File: src/rtl/uc_multiciclo.sv
// Multi-cycle control FSM for the RV32I datapath.
// One shared memory port, ready handshake, wait-timeout fault.
module uc_multiciclo #(
    parameter int WAIT_MAX = 255,
    parameter int CNT_W    = 8
) (
    input  logic       clk,
    input  logic       rst,
    input  logic [4:0] selector,
    input  logic       zero,
    input  logic       mem_ready,
    output logic       mem_req,
    output logic       mem_we,
    output logic       ir_write,
    output logic       pc_write,
    output logic       pc_src,
    output logic       branch,
    output logic       jump,
    output logic [1:0] imm_sel,
    output logic       lui_op,
    output logic       wd_src,
    output logic       alu_src,
    output logic       alu_op,
    output logic       mem2reg,
    output logic       reg_write_en,
    output logic [2:0] state,
    output logic       illegal,
    output logic       instr_retired
);

    localparam logic [2:0] S_FETCH  = 3'd0;
    localparam logic [2:0] S_DECODE = 3'd1;
    localparam logic [2:0] S_EXEC   = 3'd2;
    localparam logic [2:0] S_MEM    = 3'd3;
    localparam logic [2:0] S_WB     = 3'd4;
    localparam logic [2:0] S_FAULT  = 3'd7;

    localparam logic [4:0] OP_LOAD   = 5'b00000;
    localparam logic [4:0] OP_IMM    = 5'b00100;
    localparam logic [4:0] OP_STORE  = 5'b01000;
    localparam logic [4:0] OP_BRANCH = 5'b11000;
    localparam logic [4:0] OP_LUI    = 5'b01101;
    localparam logic [4:0] OP_JAL    = 5'b11011;

    localparam bit TMO_EN = (WAIT_MAX != 0);
    localparam logic [CNT_W-1:0] LIMIT =
        CNT_W'((WAIT_MAX > 0) ? (WAIT_MAX - 1) : 0);

    logic [2:0]       state_q, state_d;
    logic [CNT_W-1:0] cnt_q, cnt_d;
    logic             illegal_q, illegal_d;

    logic is_load, is_imm, is_store, is_branch, is_lui, is_jal, known;
    logic pending, timeout;

    logic       req_c, we_c, irw_c, pcw_c, br_c, jmp_c;
    logic       lui_c, wd_c, asrc_c, aop_c, m2r_c, rw_c, ret_c;
    logic [1:0] imm_c;

    assign is_load   = (selector == OP_LOAD);
    assign is_imm    = (selector == OP_IMM);
    assign is_store  = (selector == OP_STORE);
    assign is_branch = (selector == OP_BRANCH);
    assign is_lui    = (selector == OP_LUI);
    assign is_jal    = (selector == OP_JAL);
    assign known     = is_load | is_imm | is_store
                     | is_branch | is_lui | is_jal;

    always_comb begin
        req_c  = 1'b0;
        we_c   = 1'b0;
        irw_c  = 1'b0;
        pcw_c  = 1'b0;
        br_c   = 1'b0;
        jmp_c  = 1'b0;
        imm_c  = 2'b00;
        lui_c  = 1'b0;
        wd_c   = 1'b0;
        asrc_c = 1'b0;
        aop_c  = 1'b0;
        m2r_c  = 1'b0;
        rw_c   = 1'b0;
        ret_c  = 1'b0;
        case (state_q)
            S_FETCH: begin
                req_c = 1'b1;
                irw_c = mem_ready;
            end
            S_EXEC: begin
                if (is_load || is_imm) asrc_c = 1'b1;
                if (is_store) begin
                    asrc_c = 1'b1;
                    imm_c  = 2'b01;
                end
                if (is_branch) begin
                    br_c  = 1'b1;
                    imm_c = 2'b10;
                    aop_c = 1'b1;
                    pcw_c = 1'b1;
                    ret_c = 1'b1;
                end
                if (is_jal) imm_c = 2'b11;
            end
            S_MEM: begin
                req_c  = 1'b1;
                we_c   = is_store;
                asrc_c = 1'b1;
                imm_c  = is_store ? 2'b01 : 2'b00;
                if (is_store && mem_ready) begin
                    pcw_c = 1'b1;
                    ret_c = 1'b1;
                end
            end
            S_WB: begin
                rw_c  = 1'b1;
                pcw_c = 1'b1;
                ret_c = 1'b1;
                if (is_imm) begin
                    m2r_c  = 1'b1;
                    asrc_c = 1'b1;
                end
                if (is_lui) begin
                    lui_c = 1'b1;
                    wd_c  = 1'b1;
                end
                if (is_jal) begin
                    jmp_c = 1'b1;
                    wd_c  = 1'b1;
                    imm_c = 2'b11;
                end
            end
            default: ;
        endcase
    end

    // A request still unanswered after WAIT_MAX pending cycles is fatal.
    assign pending = req_c & ~mem_ready;
    assign timeout = TMO_EN && pending && (cnt_q == LIMIT);

    always_comb begin
        state_d   = state_q;
        illegal_d = illegal_q;
        cnt_d     = pending ? cnt_q + 1'b1 : '0;
        case (state_q)
            S_FETCH: begin
                if (timeout)        state_d = S_FAULT;
                else if (mem_ready) state_d = S_DECODE;
            end
            S_DECODE: begin
                if (is_lui)     state_d = S_WB;
                else if (known) state_d = S_EXEC;
                else            state_d = S_FAULT;
            end
            S_EXEC: begin
                if (is_branch)                state_d = S_FETCH;
                else if (is_load || is_store) state_d = S_MEM;
                else if (is_imm || is_jal)    state_d = S_WB;
                else                          state_d = S_FAULT;
            end
            S_MEM: begin
                if (timeout)        state_d = S_FAULT;
                else if (mem_ready) state_d = is_store ? S_FETCH : S_WB;
            end
            S_WB:    state_d = S_FETCH;
            default: state_d = S_FAULT;
        endcase
        if (state_d == S_FAULT) illegal_d = 1'b1;
    end

    always_ff @(posedge clk) begin
        if (rst) begin
            state_q   <= S_FETCH;
            cnt_q     <= '0;
            illegal_q <= 1'b0;
        end else begin
            state_q   <= state_d;
            cnt_q     <= cnt_d;
            illegal_q <= illegal_d;
        end
    end

    assign mem_req       = ~rst & req_c;
    assign mem_we        = ~rst & we_c;
    assign ir_write      = ~rst & irw_c;
    assign pc_write      = ~rst & pcw_c;
    assign pc_src        = ~rst & ((br_c & zero) | jmp_c);
    assign branch        = ~rst & br_c;
    assign jump          = ~rst & jmp_c;
    assign imm_sel       = rst ? 2'b00 : imm_c;
    assign lui_op        = ~rst & lui_c;
    assign wd_src        = ~rst & wd_c;
    assign alu_src       = ~rst & asrc_c;
    assign alu_op        = ~rst & aop_c;
    assign mem2reg       = ~rst & m2r_c;
    assign reg_write_en  = ~rst & rw_c;
    assign state         = rst ? 3'd0 : state_q;
    assign illegal       = ~rst & illegal_q;
    assign instr_retired = ~rst & ret_c;

endmodule

File: config.mk
export PLATFORM = asap7
export DESIGN_NAME = uc_multiciclo
export DESIGN_NICKNAME = d
export VERILOG_FILES = /design/src/rtl/uc_multiciclo.sv
export SDC_FILE = /design/constraint.sdc
export NUM_CORES = 1
export LEC_CHECK = 0
export CELL_PAD_IN_SITES_DETAIL_PLACEMENT = 1
export CELL_PAD_IN_SITES_GLOBAL_PLACEMENT = 1
export CORE_MARGIN = 1
export CORE_UTILIZATION = 44
export CORNER = TC
export CTS_BUF_LIST = BUFx8_ASAP7_75t_R
export DETAILED_ROUTE_END_ITERATION = 8
export DONT_BUFFER_PORTS = 1
export PLACE_DENSITY_LB_ADDON = 0.12
export SYNTH_ARGS = -nofsm -noshare
export SYNTH_HDL_FRONTEND = slang
export SYNTH_SLANG_ARGS = --single-unit
File: constraint.sdc
# times in ps, capacitances in fF
create_clock -name clk -period 240 [get_ports clk]
set_clock_uncertainty 5 [all_clocks]
set_input_delay 48 -clock clk [delete_from_list [all_inputs] [get_ports clk]]
set_output_delay 48 -clock clk [all_outputs]
set_load 0.5 [all_outputs]
# [Word-level counts from Yosys, hierarchy flattened]
# Index checks and enable logic that the tools add are counted.
[totals] wordCells=85 in_bits=9 output_inout_bits=20 regBits=12
[classes] n_mux=37 n_reduce_logical=9 eq_ne=11 add_sub_neg=1 bitwise_logic=24
[ops] cell="two-way mux 3 bit" count=10
[ops] cell="two-way mux 1 bit" count=18
[ops] cell="AND 1 bit" count=15
[ops] cell="one-hot mux 3 bit (5 select lines)" count=1
[ops] cell="equality test 5 x 4 -> 1 bit (second input constant)" count=2
[ops] cell="equality test 5 bit (second input constant)" count=2
[ops] cell="two-way mux 2 bit" count=5
[ops] cell="adder 8 x 1 -> 8 bit (second input constant)" count=1
[ops] cell="equality test 8 bit (second input constant)" count=1
[ops] cell="equality test 3 x 2 -> 1 bit (second input constant)" count=2
[ops] cell="equality test 3 bit (second input constant)" count=2
[ops] cell="OR 1 bit" count=6
[ops] cell="one-hot mux 1 bit (3 select lines)" count=2
[ops] cell="one-hot mux 2 bit (3 select lines)" count=1
[ops] cell="equality test 5 x 3 -> 1 bit (second input constant)" count=1
[ops] cell="zero test 5 bit" count=1
[ops] cell="OR reduction 2 bit" count=2
[ops] cell="equality test 3 x 1 -> 1 bit (second input constant)" count=1
[ops] cell="zero test 3 bit" count=1
[ops] cell="logical OR 1 bit" count=3
[ops] cell="inverter 1 bit" count=3
[ops] cell="logical AND 1 bit" count=2

# [Longest topological paths before layout]
# Gate-level depths: netlist of run 1.
[depth] ltp_word=10 ltp_mapped=7

# [Worst setup path before layout of run 1]
# Ideal clock, no wire load.
[synth_path] path_kind="flip-flop to flip-flop" from="register cnt_q[0]" to="register cnt_q[7]" setup_ps=18.1 t_required_ps=216.9 setup_slack_ps=-20.9 arrival_ps=237.9 path_stages_with_launch=6 synth_period_minus_slack_ps=260.9 cell_sequence="DFFHQNx1 OR4x1 OR3x1 OR2x2 XOR2x2 AND2x2"
[synth_between] elab_chain_cells=1
[synth_rtl] item="start: declaration" line_no="50" source="logic [CNT_W-1:0] cnt_q, cnt_d;"
[synth_rtl] item="start signal: assignment" line_no="177" source="cnt_q <= cnt_d;"
[synth_rtl] item="adder 8 x 1 -> 8 bit" line_no="143" source="cnt_d = pending ? cnt_q + 1'b1 : '0;"
# No other way between the ends.
# A chain may end at the register's enable or synchronous reset.

# [Final worst setup path of run 1]
[layout_path] from="register state_q[1]" to="output port imm_sel[0]"
[layout_between] elab_chain_cells=3 elab_cells_between_ends=5
[layout_rtl] item="start: declaration" line_no="49" source="logic [2:0] state_q, state_d;"
[layout_rtl] item="start signal: assignment" line_no="176" source="state_q <= state_d;"
[layout_rtl] item="equality test 3 bit / equality test 3 x 2 -> 1 bit (equally long branches)" line_no="84" source="case (state_q)"
[layout_rtl] item="one-hot mux 2 bit (3 select lines) (*)" line_no="84"
[layout_rtl] item="two-way mux 2 bit (*)" line_no="189" source="assign imm_sel = rst ? 2'b00 : imm_c;"
[layout_rtl] item="end: declaration" line_no="19" source="output logic [1:0] imm_sel,"
# Every way passes the cells marked *; elsewhere a longest branch is shown, timed or not.

==> results of run 1 <==
[cell families after synthesis]
family	after synthesis	synth area share, %
xor+xnor	6	6.244
flops	12	22.71
simple gates	66	41.06
compound gates	22	17.79
buf+inv	25	12.20
[state kept, by name, indices dropped and copies added, names as in the netlist]
| signal | flops |
|---|---|
| illegal_q | 1 |
| state_q | 3 |
| cnt_q | 8 |
[repair_timing]
item	4_1_cts	5_1_grt
endpoints found under the setup margin	20	28
setup buffers	8	4
gates resized for setup	10	6
hold buffers	1	0
hold endpoints to repair	1	0
pin swaps	18	9
gates cloned	0	0
[layout make-up]
cell class,instances,area [um2],area share [%]
Clock buffer,3,0.5249,2.594
Inverter,15,0.7873,3.890
Multi-Input combinational cell,94,10.26,50.72
Sequential cell,12,3.514,17.36
Tap cell,42,1.225,6.052
Timing Repair Buffer,39,3.922,19.38
[worst max-delay path, delay by kind of cell, from the launching register on]
family,cells,cell delay [ps]
AO/OA/AOI/OAI,1,17
XOR/XNOR,1,33
buffers and inverters,1,28
flip-flops,1,59
AND/OR/NAND/NOR,2,57
[final timing paths]
check | start | to | slack, ps | depth (start not counted)
max reg2reg | state_q[0]$_SDFF_PP0_ | illegal_q$_SDFFE_PP0P_ | -22 | 6
max | state_q[1]$_SDFF_PP0_ | imm_sel[0] | -50 | 5
min | rst | state_q[2]$_SDFF_PP0_ | 12 | 2
min reg2reg | cnt_q[3]$_SDFF_PP0_ | cnt_q[3]$_SDFF_PP0_ | 64 | 2
[report_power, final]
group	switching [W]	internal, W
logic	0.000126	0.000167
registers	0.0000110	0.0000826
clock network	0.0000209	0.0000423
[stage by stage]
step	instance area, um2	utilization [%]	std cells
after global routing	20.24	60.64	205
after CTS	19.65	58.89	202
after global placement	17.95	53.78	190
after detailed placement	17.95	53.78	190
final	20.24	60.64	205
after floorplan	15.43	-	131
[cell usage in the layout, fill, tap and decap left out, types with 2 or more instances in the layout]
cell type and instances:
AND2x2 10, NAND2x1 5, AO21x1 4, BUFx6f 9, INVx1 12, OAI21x1 4
INVx2 2, OA211x2 4, OR4x1 7, OR5x1 3, XOR2x2 5, NOR3x1 2
OR2x2 3, NAND2x2 2, AO32x1 3, AND4x2 2, BUFx3 29, AND3x1 13
NOR2x1 4, DFFHQNx1 11, AND4x1 3, AND5x1 2, NOR2x2 3, BUFx8 3
OR3x1 7
[per-layer routing]
| metal | up-vias | GRT usage, % |
|---|---|---|
| M1 | 530 | - |
| M2 | 694 | 16.74 |
| M3 | 75 | 17.12 |
| M4 | 9 | 3.168 |
| M5 | 0 | 2.000 |
| M6 | 0 | 0 |
| M7 | - | 0 |
==> flow_summary_export.csv, run 1 <==
group,metric,value,unit
route,drt-m2-wl,146,um
layout,area_growth,31.32,%
floorplan,num_rows,21,
run,maxCapViolCount,0,
floorplan,core,33.37,um2
critical_path,crit_path_top_delay_cell,"DFFHQNx1",
critical_path,cp-start-kind,"register",
timing,timing.final.ws_setup,-50.15,ps
global_route,track_usage,8.054,%
placement,portBuffers,0,
timing,setup_violations,28,
yosys,syn-num-nets,140,
layout,nNetsFinal,174,
placement,dp_hpwl,297.5,um
timing,hold_slack,11.92,ps
route,m3_length,199,um
power,finalPower,0.0004500,W
yosys,synth_cell_types,35,
cts,cts_htree_levels,1,
status,violations,"setup timing",
layout,diodes,0,
floorplan,die_y,7.918,um
yosys,syn_area,15.41,um2
timing,clock.fmax,3.446,GHz
timing,finalMaxSlewViolations,0,
cts,cts_buffers,3,
yosys,yosys_warnings,1,
yosys,seq_area_frac_synth,22.71,%
timing,hold_viol,0,
yosys,synth_top_area_share,22.71,%
route,vias,1308,
critical_path,cpPeakStageDelay,59,ps
critical_path,critPathArrivalTime,237,ps
placement,globalplace.congestion,0.5078,
yosys,synth_async_sr_flop_share,0,%
cts,path_clk_slew,12,ps
floorplan,die-area,62.69,um2
yosys,avgSynthCellArea,0.1176,um2
cts,clock_latency,43,ps
global_route,grt_max_degree,13,
global_route,grt-ovfl-total,0,
yosys,yosys-top-cells-count,"13 x AND3x1, 13 x INVx1, 12 x DFFHQNx1",
floorplan,start_util,46.18,%
timing,period_needed,290.2,ps
hold_path,hold_class,"primary input to register",
global_route,grt_first_pass_wirelength,624,um
timing,tightest_slew,45.67,ps
route,dr_wl_m4,40,um
power,leakage,20.69,nW
critical_path,required,187,ps
route,first_pass_iters,2,
route,routed_via_density,6.380,
floorplan,pin_count,29,
cts,cts_tree,"done",
power,ir_drop,14.71,mV
timing,relSlewSlack,85.73,%
timing,tns,-691.0,ps
timing,rsz0062_at_grt,"yes",
route,route.detailed.drc,0,
layout,nFillCells,276,
placement,place_ws,-13.55,ps
floorplan,dieWidth,7.918,um
power,power_density,22240,nW/um2
layout,drive_gt1_share,49.69,%
critical_path,critPathCaptureType,"primary output",
route,top_layer_used,"M5",
yosys,yosysTopAreaCell,"DFFHQNx1",
timing,fin_crit_sh,120.9,%
cts,cts_buffer_depth,2,
cts,cts_sinks,12,
global_route,grt_pass1_vias,1323,
route,drtIter0Drc,18,
critical_path,crit_type,"register to primary output",
route,wl,395,um
critical_path,cp_max_fo,3,
yosys,yosys_register_bits,12,
critical_path,path_cells,"BUFx3 > XOR2x2 > AND5x1 > AO21x1 > AND2x2",
cts,root_buffer,"BUFx8",
yosys,syn-instance-count,131,
status,status,"complete, but fails checks",
route,avgRoutedWirePerCell,1.927,um
route,drtAntennaViolNets,0,
yosys,synthFlopType,"DFFHQNx1",
yosys,synth_area_leaders,"DFFHQNx1 23%, AND3x1 7.4%, AND2x2 5.7%",
No activity file was read; power rests on OpenSTA's default activity.
==> inputs of run 2 (changes only) <==
--- a/config.mk
+++ b/config.mk
@@ -5,10 +5,11 @@
 export SDC_FILE = /design/constraint.sdc
 export NUM_CORES = 1
 export LEC_CHECK = 0
+export ABC_AREA = 1
 export CELL_PAD_IN_SITES_DETAIL_PLACEMENT = 1
 export CELL_PAD_IN_SITES_GLOBAL_PLACEMENT = 1
 export CORE_MARGIN = 1
-export CORE_UTILIZATION = 44
+export CORE_UTILIZATION = 45
 export CORNER = TC
 export CTS_BUF_LIST = BUFx8_ASAP7_75t_R
 export DETAILED_ROUTE_END_ITERATION = 8
==> run 2 against run 1 <==
The flow still finishes with violations (setup timing); critical path depth rose by 1; register-to-register slack got worse by 3 ps; non-clock buffer count shrank 11; cell count rose by 3.4%; power is 13% lower; wire length decreased by 14%; synthesized cell count increased by 9.9%; clock power up 23%; sequential power down 11%; highest routed layer unchanged.
==> flow_summary_export.csv, run 2 <==
group,metric,value,unit
timing,setup_violations,26,
critical_path,rr_endpoint,"illegal_q$_SDFFE_PP0P_",
run,maxCapViolCount,0,
cts,root_buffer,"BUFx8",
floorplan,die-area,67.13,um2
cts,clock_latency,43,ps
power,power.switching,0.0001457,W
yosys,yosysTopAreaCell,"DFFHQNx1",
power,ir_drop,4.452,mV
critical_path,cp-start-kind,"register",
cts,cts_sinks,12,
power,leakage,21.27,nW
yosys,yosys_warnings,1,
timing,fin_crit_sh,116.6,%
layout,mostFrequentLayoutCells,"19 x NOR2x1, 18 x BUFx3, 14 x INVx1, 13 x NAND2x1, 12 x DFFHQNx1",
cts,cts_buffers,3,
layout,nNetsFinal,178,
layout,diodes,0,
critical_path,crit_type,"register to primary output",
floorplan,start_util,47.21,%
power,power_density,18470,nW/um2
timing,relSlewSlack,81.84,%
critical_path,critPathCaptureType,"primary output",
route,drtIter0Drc,2,
global_route,track_usage,6.508,%
critical_path,critPathArrivalTime,227,ps
global_route,grt_max_degree,9,
yosys,yosys_register_bits,12,
layout,drive_gt1_share,41.67,%
critical_path,crit_path_top_delay_cell,"DFFHQNx1",
yosys,synth-simple-area-share,45.95,%
critical_path,cpPeakStageDelay,69,ps
layout,area_growth,23.39,%
cts,cts_htree_levels,1,
layout,layout_commonest_cell,"NOR2x1",
hold_path,hold_class,"primary input to register",
placement,place_ws,-7.355,ps
timing,clock.fmax,3.575,GHz
yosys,syn_area,17.26,um2
global_route,grt_first_pass_wirelength,566,um
route,vias,1222,
placement,portBuffers,0,
yosys,synth-compound-area-share,17.74,%
route,dr_wl_m4,23,um
timing,tightest_slew,58.11,ps
yosys,synth-adder-area-share,0,%
critical_path,reg2reg_from,"state_q[0]$_SDFF_PP0_",
critical_path,rrSetupSlack,-25,ps
critical_path,critPathCapture,"pc_write",
power,p_int,0.0002478,W
critical_path,cp_max_fo,4,
critical_path,path_cells,"BUFx6f > INVx6 > NAND3x2 > INVx2 > AND3x2 > AO21x1",
yosys,synthFlopType,"DFFHQNx1",
yosys,synth_xor_area_share,0.9291,%
power,finalPower,0.0003934,W
layout,largest_register,"cnt_q",
yosys,seq_area_frac_synth,20.27,%
yosys,synth_cell_types,28,
power,p_clk_share,19.8,%
timing,finalMaxSlewViolations,0,
route,first_pass_iters,2,
route,routed_via_density,5.764,
critical_path,r2r_cells,9,
yosys,synth_area_leaders,"DFFHQNx1 20%, NOR2x1 9.6%, NAND2x1 7.1%",
placement,globalplace.congestion,0.4818,
route,wl,340,um
critical_path,required,187,ps
power,seqPwrFrac,21.2,%
placement,dp_hpwl,271,um
layout,largestRegisters,"cnt_q x8, state_q x3, illegal_q x1",
critical_path,worstSetupStartpoint,"state_q[0]$_SDFF_PP0_",
yosys,synth_comb_area_leader,"simple AND/OR/NAND/NOR gates",
power,sw_frac_of_total,37.02,%
floorplan,core,36.57,um2
yosys,synth_top_area_share,20.27,%
timing,period_needed,279.7,ps
cts,cts_tree,"done",
cts,path_clk_slew,12,ps
layout,utilization,58.25,%
floorplan,num_rows,22,
route,m3_length,169,um
yosys,synth_async_sr_flop_share,0,%
timing,timing.final.ws_setup,-39.73,ps
route,drt-m2-wl,127,um
yosys,avgSynthCellArea,0.1199,um2
floorplan,die_y,8.193,um
global_route,grt-ovfl-total,0,
layout,largest_reg_flops,8,
hold_path,whs_path_depth,2,
yosys,syn-instance-count,144,
cts,cts_buffer_depth,2,
timing,hold_viol,0,
yosys,synth.most_common_cell,"NOR2x1",
status,status,"complete, but fails checks",
status,violations,"setup timing",
global_route,grt_pass1_vias,1241,
route,avgRoutedWirePerCell,1.604,um
floorplan,pin_count,29,
yosys,syn-num-nets,153,
yosys,yosys-top-cells-count,"19 x NOR2x1, 17 x INVx1, 14 x NAND2x1",
power,p_comb_share,58.9,%
route,route.detailed.drc,0,
floorplan,dieWidth,8.193,um
timing,rsz0062_at_grt,"yes",
route,drtAntennaViolNets,0,
run 2: cell count changes after synthesis, moves of 4 or more:
cell	before	now
AND3x1	13	9
AO21x1	4	8
AOI21x1	1	8
INVx1	13	17
NAND2x1	7	14
NAND3x1	0	7
NOR2x1	6	19
OA211x2	4	0
OA21x2	0	5
OR3x1	7	1
OR4x1	7	0
XOR2x2	5	1
run 2: what timing repair did:
action / CTS / global route
hold buffers: 1 / 0
setup buffers: 11 / 2
resized for setup: 11 / 2
pin swaps: 13 / 8
setup endpoints to repair: 17 / 27
hold endpoints to repair: 2 / 0
run 2: through the flow:
stage / std cells / cell area (um2) / setup TNS [ps] / hold slack, ps
finish: 212 / 21.30 / -621.5 / 13.80
global route: 212 / 21.30 / -832.5 / 13.80
CTS: 210 / 21.05 / -645.4 / 13.40
detailed placement: 194 / 18.63 / -34.16 / 39.62
global placement: 194 / 18.63 / -5.601 / 39.46
floorplan: 144 / 17.29 / -8.738 / 59.42
run 2: layout make-up:
type	instances	area (um2)
fill	270	15.27
multi-input combinational	102	11.63
sequential	12	3.499
timing repair buffer	28	2.960
tap	44	1.283
inverter	22	1.225
clock buffer	4	0.6998
run 2: cells by family (layout without fill, tap and decap cells):
| logic type | count (synthesis) | count (layout) |
|---|---|---|
| AOI/OAI and AO/OA | 29 | 29 |
| xor gates and xnor gates | 1 | 1 |
| buffers and inverters | 30 | 54 |
| DFF | 12 | 12 |
| and+or+nand+nor | 72 | 72 |
run 2: routing by layer:
metal  GRT usage, %  share of wire (%)  vias to the layer above
M7                0                  0                        -
M6                0                  0                        0
M2            13.69                 37                      646
M1                -                  -                      499
M3            13.82                 50                       54
M5            1.869                5.6                        0
M4            2.150                6.8                       23
run 2: worst min-delay path by stage:
stage | startpoint | end | slack (ps)
floorplan | rst | state_q[0]$_SDFF_PP0_ | 59
global placement | rst | state_q[0]$_SDFF_PP0_ | 39
CTS | rst | state_q[0]$_SDFF_PP0_ | 13
finish | rst | state_q[0]$_SDFF_PP0_ | 14
global route | rst | state_q[0]$_SDFF_PP0_ | 14
detailed placement | rst | state_q[0]$_SDFF_PP0_ | 40
run 2: power groups by stage:
stage	clock network, W	logic, W	registers, W
final	0.0000781	0.000232	0.0000836
after global routing	0.0000803	0.000243	0.0000843
after CTS	0.0000783	0.000222	0.0000837
after detailed placement	0	0.000173	0.0000853
after global placement	0	0.000171	0.0000848
after floorplan	0	0.000165	0.0000845
run 2: critical path: cells and delay by family, from the launching register on:
family | cells | cell delay (ps)
buffers and inverters | 3 | 51
AO/OA/AOI/OAI | 1 | 22
flip-flops | 1 | 69
AND/OR/NAND/NOR | 2 | 40
